`src/rtl/pipeline_flow_controller.sv`:
```
// PC-source and pipeline-register sequencer for the 5-stage RV32 pipeline.
// One prioritised decision per cycle: freeze > EX redirect > load-use stall > ID prediction.
module pipeline_flow_controller #(
    parameter int unsigned XLEN              = 32,
    parameter int unsigned LOAD_STALL_CYCLES = 1,
    parameter int unsigned CNT_W             = 16
) (
    input  logic             clk,
    input  logic             reset,
    input  logic             ID_stage_branch,
    input  logic             signal_to_take_branch,
    input  logic             ALU_stage_branch,
    input  logic             flush,
    input  logic             early_prediction_is_branch_taken,
    input  logic             ALU_jump,
    input  logic [XLEN-1:0]  ALU_pc_plus4,
    input  logic [XLEN-1:0]  ALU_branch_target,
    input  logic [XLEN-1:0]  ALU_jump_target,
    input  logic [4:0]       ID_rs1,
    input  logic [4:0]       ID_rs2,
    input  logic             ID_uses_rs1,
    input  logic             ID_uses_rs2,
    input  logic             EX_mem_read,
    input  logic [4:0]       EX_rd,
    input  logic             mem_busy,
    output logic [1:0]       pc_sel,
    output logic [XLEN-1:0]  redirect_target,
    output logic             pc_write_en,
    output logic             if_id_write_en,
    output logic             if_id_flush,
    output logic             id_ex_write_en,
    output logic             id_ex_flush,
    output logic             ex_mem_write_en,
    output logic [CNT_W-1:0] branch_count,
    output logic [CNT_W-1:0] mispredict_count,
    output logic [CNT_W-1:0] stall_count
);

    typedef enum logic [1:0] {StRun, StLoadStall, StMemFreeze, StPendRedirect} state_e;
    typedef enum logic [2:0] {ModeFreeze, ModeRedirect, ModeStall, ModePredict, ModeNormal} mode_e;

    localparam logic [2:0] StallInit = 3'(LOAD_STALL_CYCLES - 1);

    state_e          state_q, state_d;
    mode_e           mode;
    logic [2:0]      stall_cnt_q, stall_cnt_d;
    logic [XLEN-1:0] pend_q, pend_d;
    logic [XLEN-1:0] live_target, sel_target;
    logic [CNT_W-1:0] branch_q, mispredict_q, stall_q;
    logic            ex_redirect, load_use, run_eval, count_branch;

    assign ex_redirect = ALU_jump | (ALU_stage_branch & flush);
    assign live_target = ALU_jump ? ALU_jump_target :
                         early_prediction_is_branch_taken ? ALU_pc_plus4 : ALU_branch_target;
    assign load_use = EX_mem_read && (EX_rd != 5'd0) &&
                      ((ID_uses_rs1 && (ID_rs1 == EX_rd)) || (ID_uses_rs2 && (ID_rs2 == EX_rd)));

    always_comb begin
        state_d     = state_q;
        stall_cnt_d = stall_cnt_q;
        pend_d      = pend_q;
        mode        = ModeNormal;
        sel_target  = '0;
        run_eval    = 1'b0;
        unique case (state_q)
            StRun: run_eval = 1'b1;
            StMemFreeze: begin
                if (mem_busy) mode = ModeFreeze;
                else          run_eval = 1'b1;
            end
            StLoadStall: begin
                if (mem_busy) begin
                    mode    = ModeFreeze;
                    state_d = StMemFreeze;
                end else begin
                    mode        = ModeStall;
                    stall_cnt_d = stall_cnt_q - 3'd1;
                    if (stall_cnt_q <= 3'd1) state_d = StRun;
                end
            end
            StPendRedirect: begin
                if (mem_busy) begin
                    mode = ModeFreeze;
                end else begin
                    mode       = ModeRedirect;
                    sel_target = pend_q;
                    state_d    = StRun;
                end
            end
        endcase

        if (run_eval) begin
            state_d = StRun;
            if (mem_busy) begin
                mode = ModeFreeze;
                // Park the redirect so it survives the freeze.
                if (ex_redirect) begin
                    pend_d  = live_target;
                    state_d = StPendRedirect;
                end else begin
                    state_d = StMemFreeze;
                end
            end else if (ex_redirect) begin
                mode       = ModeRedirect;
                sel_target = live_target;
            end else if (load_use) begin
                mode        = ModeStall;
                stall_cnt_d = StallInit;
                if (LOAD_STALL_CYCLES > 1) state_d = StLoadStall;
            end else if (ID_stage_branch && signal_to_take_branch) begin
                mode = ModePredict;
            end
        end
    end

    // Live EX inputs are ignored while a parked redirect is being applied.
    assign count_branch = (mode != ModeFreeze) && (state_q != StPendRedirect) &&
                          (ALU_stage_branch || ALU_jump);

    always_comb begin
        pc_sel          = 2'd0;
        redirect_target = '0;
        pc_write_en     = 1'b1;
        if_id_write_en  = 1'b1;
        if_id_flush     = 1'b0;
        id_ex_write_en  = 1'b1;
        id_ex_flush     = 1'b0;
        ex_mem_write_en = 1'b1;
        unique case (mode)
            ModeFreeze: begin
                pc_write_en     = 1'b0;
                if_id_write_en  = 1'b0;
                id_ex_write_en  = 1'b0;
                ex_mem_write_en = 1'b0;
            end
            ModeRedirect: begin
                pc_sel          = 2'd2;
                redirect_target = sel_target;
                if_id_flush     = 1'b1;
                id_ex_flush     = 1'b1;
            end
            ModeStall: begin
                pc_write_en    = 1'b0;
                if_id_write_en = 1'b0;
                id_ex_flush    = 1'b1;
            end
            ModePredict: begin
                pc_sel      = 2'd1;
                if_id_flush = 1'b1;
            end
            ModeNormal: ;
            default: ;
        endcase
        if (!reset) begin
            pc_sel          = 2'd0;
            redirect_target = '0;
            pc_write_en     = 1'b0;
            if_id_write_en  = 1'b0;
            if_id_flush     = 1'b1;
            id_ex_write_en  = 1'b0;
            id_ex_flush     = 1'b1;
            ex_mem_write_en = 1'b0;
        end
    end

    always_ff @(posedge clk or negedge reset) begin
        if (!reset) begin
            state_q      <= StRun;
            stall_cnt_q  <= '0;
            pend_q       <= '0;
            branch_q     <= '0;
            mispredict_q <= '0;
            stall_q      <= '0;
        end else begin
            state_q     <= state_d;
            stall_cnt_q <= stall_cnt_d;
            pend_q      <= pend_d;
            if (count_branch && (branch_q != '1)) branch_q <= branch_q + 1'b1;
            if ((mode == ModeRedirect) && (mispredict_q != '1)) mispredict_q <= mispredict_q + 1'b1;
            if (((mode == ModeFreeze) || (mode == ModeStall)) && (stall_q != '1)) begin
                stall_q <= stall_q + 1'b1;
            end
        end
    end

    assign branch_count     = branch_q;
    assign mispredict_count = mispredict_q;
    assign stall_count      = stall_q;

endmodule
```
`config.mk`:
```
export PLATFORM = asap7
export DESIGN_NAME = pipeline_flow_controller
export DESIGN_NICKNAME = d
export VERILOG_FILES = /design/src/rtl/pipeline_flow_controller.sv
export SDC_FILE = /design/constraint.sdc
export NUM_CORES = 1
export LEC_CHECK = 0
export ABC_AREA = 1
export BUFFER_PORTS_ARGS = -buffer_cell BUFx4_ASAP7_75t_R
export CELL_PAD_IN_SITES_DETAIL_PLACEMENT = 1
export CELL_PAD_IN_SITES_GLOBAL_PLACEMENT = 2
export CORE_MARGIN = 1
export CORE_UTILIZATION = 31
export CORNER = BC
export DETAILED_ROUTE_END_ITERATION = 8
export PLACE_DENSITY_LB_ADDON = 0.3
export SKIP_LAST_GASP = 1
export SLEW_MARGIN = 5
export SYNTH_ARGS = -nofsm -noshare
export SYNTH_HDL_FRONTEND = slang
export SYNTH_SLANG_ARGS = --single-unit
```
`constraint.sdc`:
```
# times in ps, capacitances in fF
create_clock -name clk -period 260 [get_ports clk]
set_input_delay 52 -clock clk [delete_from_list [all_inputs] [get_ports clk]]
set_output_delay 52 -clock clk [all_outputs]
set_load 1 [all_outputs]
```
==> impl_metrics.sql, run 1 <==
INSERT INTO impl_metrics (metric_group, metric, value, unit) VALUES
('clock_network', 'root_buffer', 'BUFx4', ''),
('critical_path', 'worst_setup_path_end_kind', 'output port', ''),
('critical_path', 'cp_top_family', 'buffers and inverters', ''),
('power', 'netSwitchingFraction', '35.7', '%'),
('global_route', 'overflow', '0', ''),
('drt', 'detailroute.via_count', '7544', ''),
('critical_path', 'timing.critical_path.cells', 'INVx2 -> NOR2x2 -> BUFx3 -> BUFx12f -> AO32x1 -> AND2x2 -> BUFx4', ''),
('critical_path', 'cp_data_required_time', '208', 'ps'),
('worst_hold_path', 'hp-class', 'in2async', ''),
('run_status', 'failing_checks', 'negative setup slack', ''),
('critical_path', 'crit_path_max_incr_delay', '55', 'ps'),
('die', 'dieHeight', '19.9', 'um'),
('sta', 'timing.slew.headroom', '74.2', '%'),
('power', 'total_power', '1.79', 'mW'),
('sta', 'fin_worst_skew', '3.42', 'ps'),
('yosys', 'synth_seq_area_share', '32.4', '%'),
('finish', 'final_net_count', '1234', ''),
('sta', 'period_minus_slack', '280', 'ps'),
('finish', 'post_route_cells_drive_above_1_share', '46.6', '%'),
('place', 'placement.cell_area', '130', 'sq um'),
('sta', 'report.final.slew_viol_count', '0', ''),
('critical_path', 'worst_path_max_delay_cell', 'DFFASRHQNx1', ''),
('global_route', 'grt_pass1_wl', '3830', 'um'),
('die', 'floorplan.initialDensity', '31.2', '%'),
('place', 'portBuffers', '210', ''),
('place', 'place_congestion', '0.536', ''),
('die', 'floorplan.die.width', '19.9', 'um'),
('clock_network', 'clock_latency_on_the_worst_skew_pair', '49', 'ps'),
('finish', 'final_core_util', '42.1', '%'),
('clock_network', 'cts_made_buffers', '9', ''),
('power', 'seqPwrFrac', '35.6', '%'),
('yosys', 'post-synth-top-count-cell', 'AND2x2', ''),
('clock_network', 'depth_of_the_cts_h_tree', '3', ''),
('global_route', 'grtUsageTotal', '7.61', '%'),
('sta', 'finalSetupTns', '-607', 'ps'),
('drt', 'drc', '0', ''),
('yosys', 'synth-async-reset-ratio', '100', '%'),
('place', 'dp_slack', '0.119', 'ps'),
('yosys', 'postSynthRegisterBits', '85', ''),
('power', 'combinationalPowerShare', '46.2', '%'),
('global_route', 'grt_pass1_vias', '7816', ''),
('yosys', 'syn_area', '99.4', 'sq um'),
('power', 'static-leakage-power', '80.9', 'nW'),
('finish', 'post-route-cell-area', '134', 'sq um'),
('drt', 'detailedRoute.firstIterationViolations', '115', ''),
('clock_network', 'cts_max_path_buffers', '2', ''),
('power', 'power_frac_clock', '18.2', '%'),
('yosys', 'synth_cell_type_count', '36', ''),
('job', 'max_cap_violations', '0', ''),
('sta', 'least_setup_slack_across_all_paths_after_layout', '-19.6', 'ps'),
('sta', 'max_slew.worst_pin.slew', '82.7', 'ps'),
('yosys', 'yosys-top-cells-count', '106 x AND2x2, 104 x INVx1, 85 x DFFASRHQNx1, 72 x AO21x1, 71 x NOR2x1', ''),
('yosys', 'synth_top_flop_cell', 'DFFASRHQNx1', ''),
('power', 'pwr_density_cell', '13300', 'nW/um^2'),
('drt', 'drt_pre_antenna_iters', '4', ''),
('yosys', 'area_contributors_post_synth', 'DFFASRHQNx1 32%, AND2x2 9.3%, AO21x1 6.3%', ''),
('finish', 'diodes', '0', ''),
('critical_path', 'critPathLaunchType', 'flop', ''),
('run_status', 'status', 'finished with violations', ''),
('sta', 'rsz_0062_raised_after_global_routing', 'true', ''),
('place', 'place.detailed.hpwl', '1930', 'um'),
('sta', 'final_setup_vio_count', '37', ''),
('sta', 'hold_violations', '0', ''),
('power', 'switchingPower', '0.638', 'mW'),
('finish', 'syn_to_final_growth', '35.1', '%'),
('power', 'internal-power', '1.15', 'mW'),
('yosys', 'postSynthCellCount', '784', ''),
('sta', 'fmax', '3580', 'MHz'),
('yosys', 'syn-mean-instance-area', '0.127', 'sq um'),
('sta', 'fraction_of_the_cycle_the_final_worst_path_needs', '108', '%'),
('die', 'floorplan.rows', '66', '');
routing by layer:
layer,wire (um),up-vias,share of wire (%),GRT usage (%)
M7,0,-,0,0
M6,0,0,0,0
M5,123,0,5.0,2.91
M4,263,118,11,3.88
M3,1110,363,45,14.5
M2,955,3998,39,16.2
M1,-,3065,-,-
cell usage in the layout (no fill, tap or decap), types with 6 or more instances in the layout:
cell type,instances
NAND2x1,64
XOR2x2,31
NAND2x2,8
BUFx6f,25
BUFx3,47
AND2x2,105
INVx1,101
NAND3x2,7
NOR2x1,69
XNOR2x2,7
INVx2,8
NAND3x1,21
TIEHIx1,85
AO21x1,71
NOR3x1,6
OAI21x1,26
BUFx4,209
DFFASRHQNx1,85
AO32x1,32
AOI21x1,23
OA21x2,36
AND3x1,6
NOR2x2,14
cells by family after synthesis:
kind of cell	count (synthesis)	share of synthesized area, %
AND/OR/NAND/NOR	310	32.3
AO/OA/AOI/OAI	193	20.1
buffers and inverters	156	8.77
flip-flops	85	32.4
XOR/XNOR	39	6.31
other	1	0.0440
cell type report:
class,count,area [sq um]
Clock inverter,2,0.190
Tap cell,132,3.85
Inverter,112,5.19
Tie cell,85,3.72
Timing Repair Buffer,276,28.9
Sequential cell,85,32.2
Multi-Input combinational cell,542,58.6
Fill cell,2063,184
Clock buffer,13,1.53
final timing paths:
kind	from	endpoint	cells after the start
setup reg to reg	branch_count[1]	branch_count[4]	10
min in group clk	mem_busy	state_q[1]	1
setup / recovery	state_q[0]	redirect_target[24]	7
hold reg to reg	branch_count[14]	branch_count[14]	1
max in group asynchronous	reset	state_q[1]	3
hold / removal	reset	mispredict_count[3]	1
metrics by stage:
stage	hold slack, ps	instances
2_1_floorplan	35.1	868
3_3_place_gp	38.1	1214
3_5_place_dp	39.7	1214
4_1_cts	1.95	1238
5_1_grt	1.30	1247
6_report	3.95	1247
what timing repair did:
| action | 4_1_cts | 5_1_grt |
|---|---|---|
| pin swaps | 4 | 10 |
| setup buffers | 9 | 6 |
| gates cloned | 0 | 3 |
| setup endpoints to repair | 38 | 38 |
| resized for setup | 14 | 27 |
power by group through the flow:
stage	Combinational (mW)	Clock (mW)	Sequential (mW)
2_1_floorplan	0.559	0	0.636
3_3_place_gp	0.811	0	0.648
3_5_place_dp	0.817	0	0.649
4_1_cts	0.826	0.334	0.637
5_1_grt	0.869	0.349	0.643
6_report	0.827	0.325	0.636
flip-flops by register name (all words and copies together), names as in the netlist:
register	cells
pend_q	32
branch_count	16
mispredict_count	16
stall_count	16
stall_cnt_q	3
state_q	2
(Power assumes the default switching activity.)
==> run 2, diff against run 1 <==
--- a/config.mk
+++ b/config.mk
@@ -12,6 +12,7 @@
 export CORE_MARGIN = 1
 export CORE_UTILIZATION = 31
 export CORNER = BC
+export CTS_BUF_LIST = BUFx8_ASAP7_75t_R BUFx16f_ASAP7_75t_R
 export DETAILED_ROUTE_END_ITERATION = 8
 export PLACE_DENSITY_LB_ADDON = 0.3
 export SKIP_LAST_GASP = 1
==> run 2 against run 1 <==
The run still ends with negative setup slack unresolved. Highest routed layer unchanged. Largest power group unchanged. Critical path depth unchanged. Clock power is 7.4% higher. Register-to-register slack hardly changed. Power grew 1.4%. Worst setup slack gained 10 ps. Sequential power hardly changed.
==> impl_metrics.sql, run 2 (synthesis results as in run 1) <==
INSERT INTO impl_metrics (metric_group, metric, value, unit) VALUES
('run_status', 'status', 'finished with violations', ''),
('run_status', 'failing_checks', 'negative setup slack', ''),
('critical_path', 'ff2ff_path_depth', '10', ''),
('worst_hold_path', 'hp-class', 'in2async', ''),
('sta', 'fraction_of_the_cycle_the_final_worst_path_needs', '104', '%'),
('finish', 'layout_fillers', '2066', ''),
('drt', 'm4_wirelength', '257', 'um'),
('clock_network', 'root_buffer', 'BUFx8', ''),
('sta', 'max_slew.worst_pin.slew', '82.6', 'ps'),
('drt', 'detailroute.via_count', '7556', ''),
('die', 'core-area', '319', 'sq um'),
('drt', 'final_routed_wirelength_across_all_metal_layers', '2450', 'um'),
('die', 'floorplan.die.width', '19.9', 'um'),
('sta', 'report.final.slew_viol_count', '0', ''),
('finish', 'post_route_cells_drive_above_1_share', '46.4', '%'),
('global_route', 'grt_use_m2', '16.3', '%'),
('place', 'portBuffers', '210', ''),
('power', 'vdd_ir_drop_max', '0.00366', 'V'),
('place', 'place_congestion', '0.536', ''),
('drt', 'post_drt_via_cell_ratio', '6.06', ''),
('sta', 'fmax', '3710', 'MHz'),
('critical_path', 'worst-r2r-setup-slack', '16', 'ps'),
('global_route', 'globalRoute.busiestLayer', 'M2', ''),
('finish', 'largest_register_ffs', '32', ''),
('die', 'floorplan.initialDensity', '31.2', '%'),
('die', 'floorplan.rows', '66', ''),
('power', 'total_power', '1.81', 'mW'),
('finish', 'final_net_count', '1233', ''),
('place', 'dp_slack', '0.119', 'ps'),
('die', 'dieHeight', '19.9', 'um'),
('clock_network', 'depth_of_the_cts_h_tree', '3', ''),
('global_route', 'globalRoutem4Util', '4.21', '%'),
('clock_network', 'clock_latency_on_the_worst_skew_pair', '43', 'ps'),
('sta', 'hold_violations', '0', ''),
('critical_path', 'crit_path_max_incr_delay', '53', 'ps'),
('critical_path', 'critical_path.endpoint', 'redirect_target[30]', ''),
('place', 'dp.cells', '1214', ''),
('critical_path', 'timing.critical_path.fanout_max', '16', ''),
('sta', 'final_setup_vio_count', '36', ''),
('sta', 'period_minus_slack', '269', 'ps'),
('finish', 'layout.cells.most_common', 'BUFx4', ''),
('drt', 'route.layer.m2.wl', '963', 'um'),
('global_route', 'grt_pass1_vias', '7815', ''),
('critical_path', 'crit_path_start', 'state_q[0]', ''),
('drt', 'drc', '0', ''),
('finish', 'final-instance-count-excl-fill', '1246', ''),
('drt', 'drt.antenna.violating_nets', '0', ''),
('critical_path', 'worst_path_max_delay_cell', 'DFFASRHQNx1', ''),
('global_route', 'grtUsageTotal', '7.63', '%'),
('critical_path', 'cp.arrival', '217', 'ps'),
('die', 'die_area', '396', 'sq um'),
('critical_path', 'timing.critical_path.cells', 'INVx2 -> NOR2x2 -> BUFx3 -> BUFx12f -> AO32x1 -> AND2x2 -> BUFx4', ''),
('job', 'max_cap_violations', '0', ''),
('clock_network', 'cts_made_buffers', '9', ''),
('die', 'ios', '211', ''),
('critical_path', 'worst_setup_path_end_kind', 'output port', ''),
('global_route', 'grt_start_max_net_pins', '34', ''),
('critical_path', 'cp_data_required_time', '208', 'ps'),
('clock_network', 'cts_tree', 'built', ''),
('sta', 'least_setup_slack_across_all_paths_after_layout', '-9.33', 'ps'),
('finish', 'most-common-layout-cells', '206 x BUFx4, 105 x AND2x2, 103 x INVx1', ''),
('finish', 'regMostFlops', 'pend_q', ''),
('sta', 'rsz_0062_raised_after_global_routing', 'true', ''),
('critical_path', 'critPathLaunchType', 'flop', ''),
('power', 'static-leakage-power', '80.1', 'nW'),
('clock_network', 'cts_num_sinks', '85', ''),
('finish', 'multiInputGateArea', '58.6', 'sq um'),
('place', 'place.detailed.hpwl', '1930', 'um'),
('drt', 'detailedRoute.firstIterationViolations', '118', ''),
('clock_network', 'cts_max_path_buffers', '2', ''),
('global_route', 'grt_pass1_wl', '3830', 'um'),
('finish', 'syn_to_final_growth', '34.8', '%'),
('global_route', 'overflow', '0', ''),
('drt', 'drt_pre_antenna_iters', '4', ''),
('drt', 'm3WireLength', '1100', 'um'),
('sta', 'fin_worst_skew', '3.17', 'ps'),
('power', 'pwr_density_cell', '13500', 'nW/um^2'),
('clock_network', 'cts.clk_slew.worst_paths', '14', 'ps'),
('sta', 'hold_slack', '12.5', 'ps'),
('clock_network', 'holdBufCountCts', '0', ''),
('finish', 'area.sequential', '32.2', 'sq um'),
('global_route', 'grtUsagem3', '14.5', '%'),
('critical_path', 'worstReg2RegStart', 'branch_count[1]', ''),
('finish', 'diodes', '0', ''),
('critical_path', 'regToRegEndpoint', 'branch_count[4]', ''),
('critical_path', 'path_class', 'reg2out', ''),
('drt', 'wire_per_inst', '1.96', 'um'),
('sta', 'timing.slew.headroom', '74.2', '%');
## run 2: cell count changes in the layout (fill, tap and decap cells not counted)
cell / previous run / this run
BUFx8: 0 / 9
INVx2: 8 / 10
BUFx12: 2 / 0
INVx1: 101 / 103
BUFx2: 2 / 0
BUFx6f: 25 / 15
BUFx4f: 2 / 5
BUFx4: 209 / 206
## run 2: area by class of cell
class | instances | area share, %
clock buffers | 9 | 1.18
clock inverters | 6 | 0.294
inverters | 112 | 3.88
multi-input cells | 542 | 43.7
flip-flops and latches | 85 | 24.1
well taps | 132 | 2.87
tie cells | 85 | 2.78
repair buffers | 275 | 21.2
## run 2: worst min path at each step
| stage | start | cells after the start | to |
|---|---|---|---|
| after floorplan | reset | 0 | branch_count[0] |
| after global placement | branch_count[14] | 1 | branch_count[14] |
| after detailed placement | branch_count[14] | 1 | branch_count[14] |
| after global routing | reset | 1 | mispredict_count[3] |
| after CTS | reset | 1 | mispredict_count[3] |
| final | reset | 1 | mispredict_count[3] |
## run 2: power breakdown
part | total (mW) | switching [mW] | internal (mW)
clock | 0.349 | 0.182 | 0.166
combinational | 0.825 | 0.358 | 0.467
sequential | 0.639 | 0.104 | 0.535
## run 2: timing repair
action | in CTS | in global routing
endpoints found under the hold margin | 0 | 0
cloned | 0 | 2
resized for setup | 12 | 10
setup buffers | 9 | 6
setup endpoints to repair | 38 | 38
pin swaps | 3 | 3
## run 2: worst max-delay path: cells and delay by family, from the launching register on
| family | cells | cell delay [ps] |
|---|---|---|
| buf+inv | 4 | 64 |
| flops | 1 | 53 |
| simple gates | 2 | 30 |
| compound gates | 1 | 23 |
## run 2: through the flow
stage	TNS, ps	util [%]	area [sq um]
after floorplan	-4.25	-	103
after global placement	0	40.7	130
after detailed placement	0	40.7	130
after CTS	-221	41.7	133
after global routing	-556	42.1	134
final	-270	42.1	134
## run 2: routing by layer
layer,part of all wire (%),up-vias
M7,0,-
M5,4.9,0
M6,0,0
M4,11,119
M2,39,4037
M3,45,337
M1,-,3063
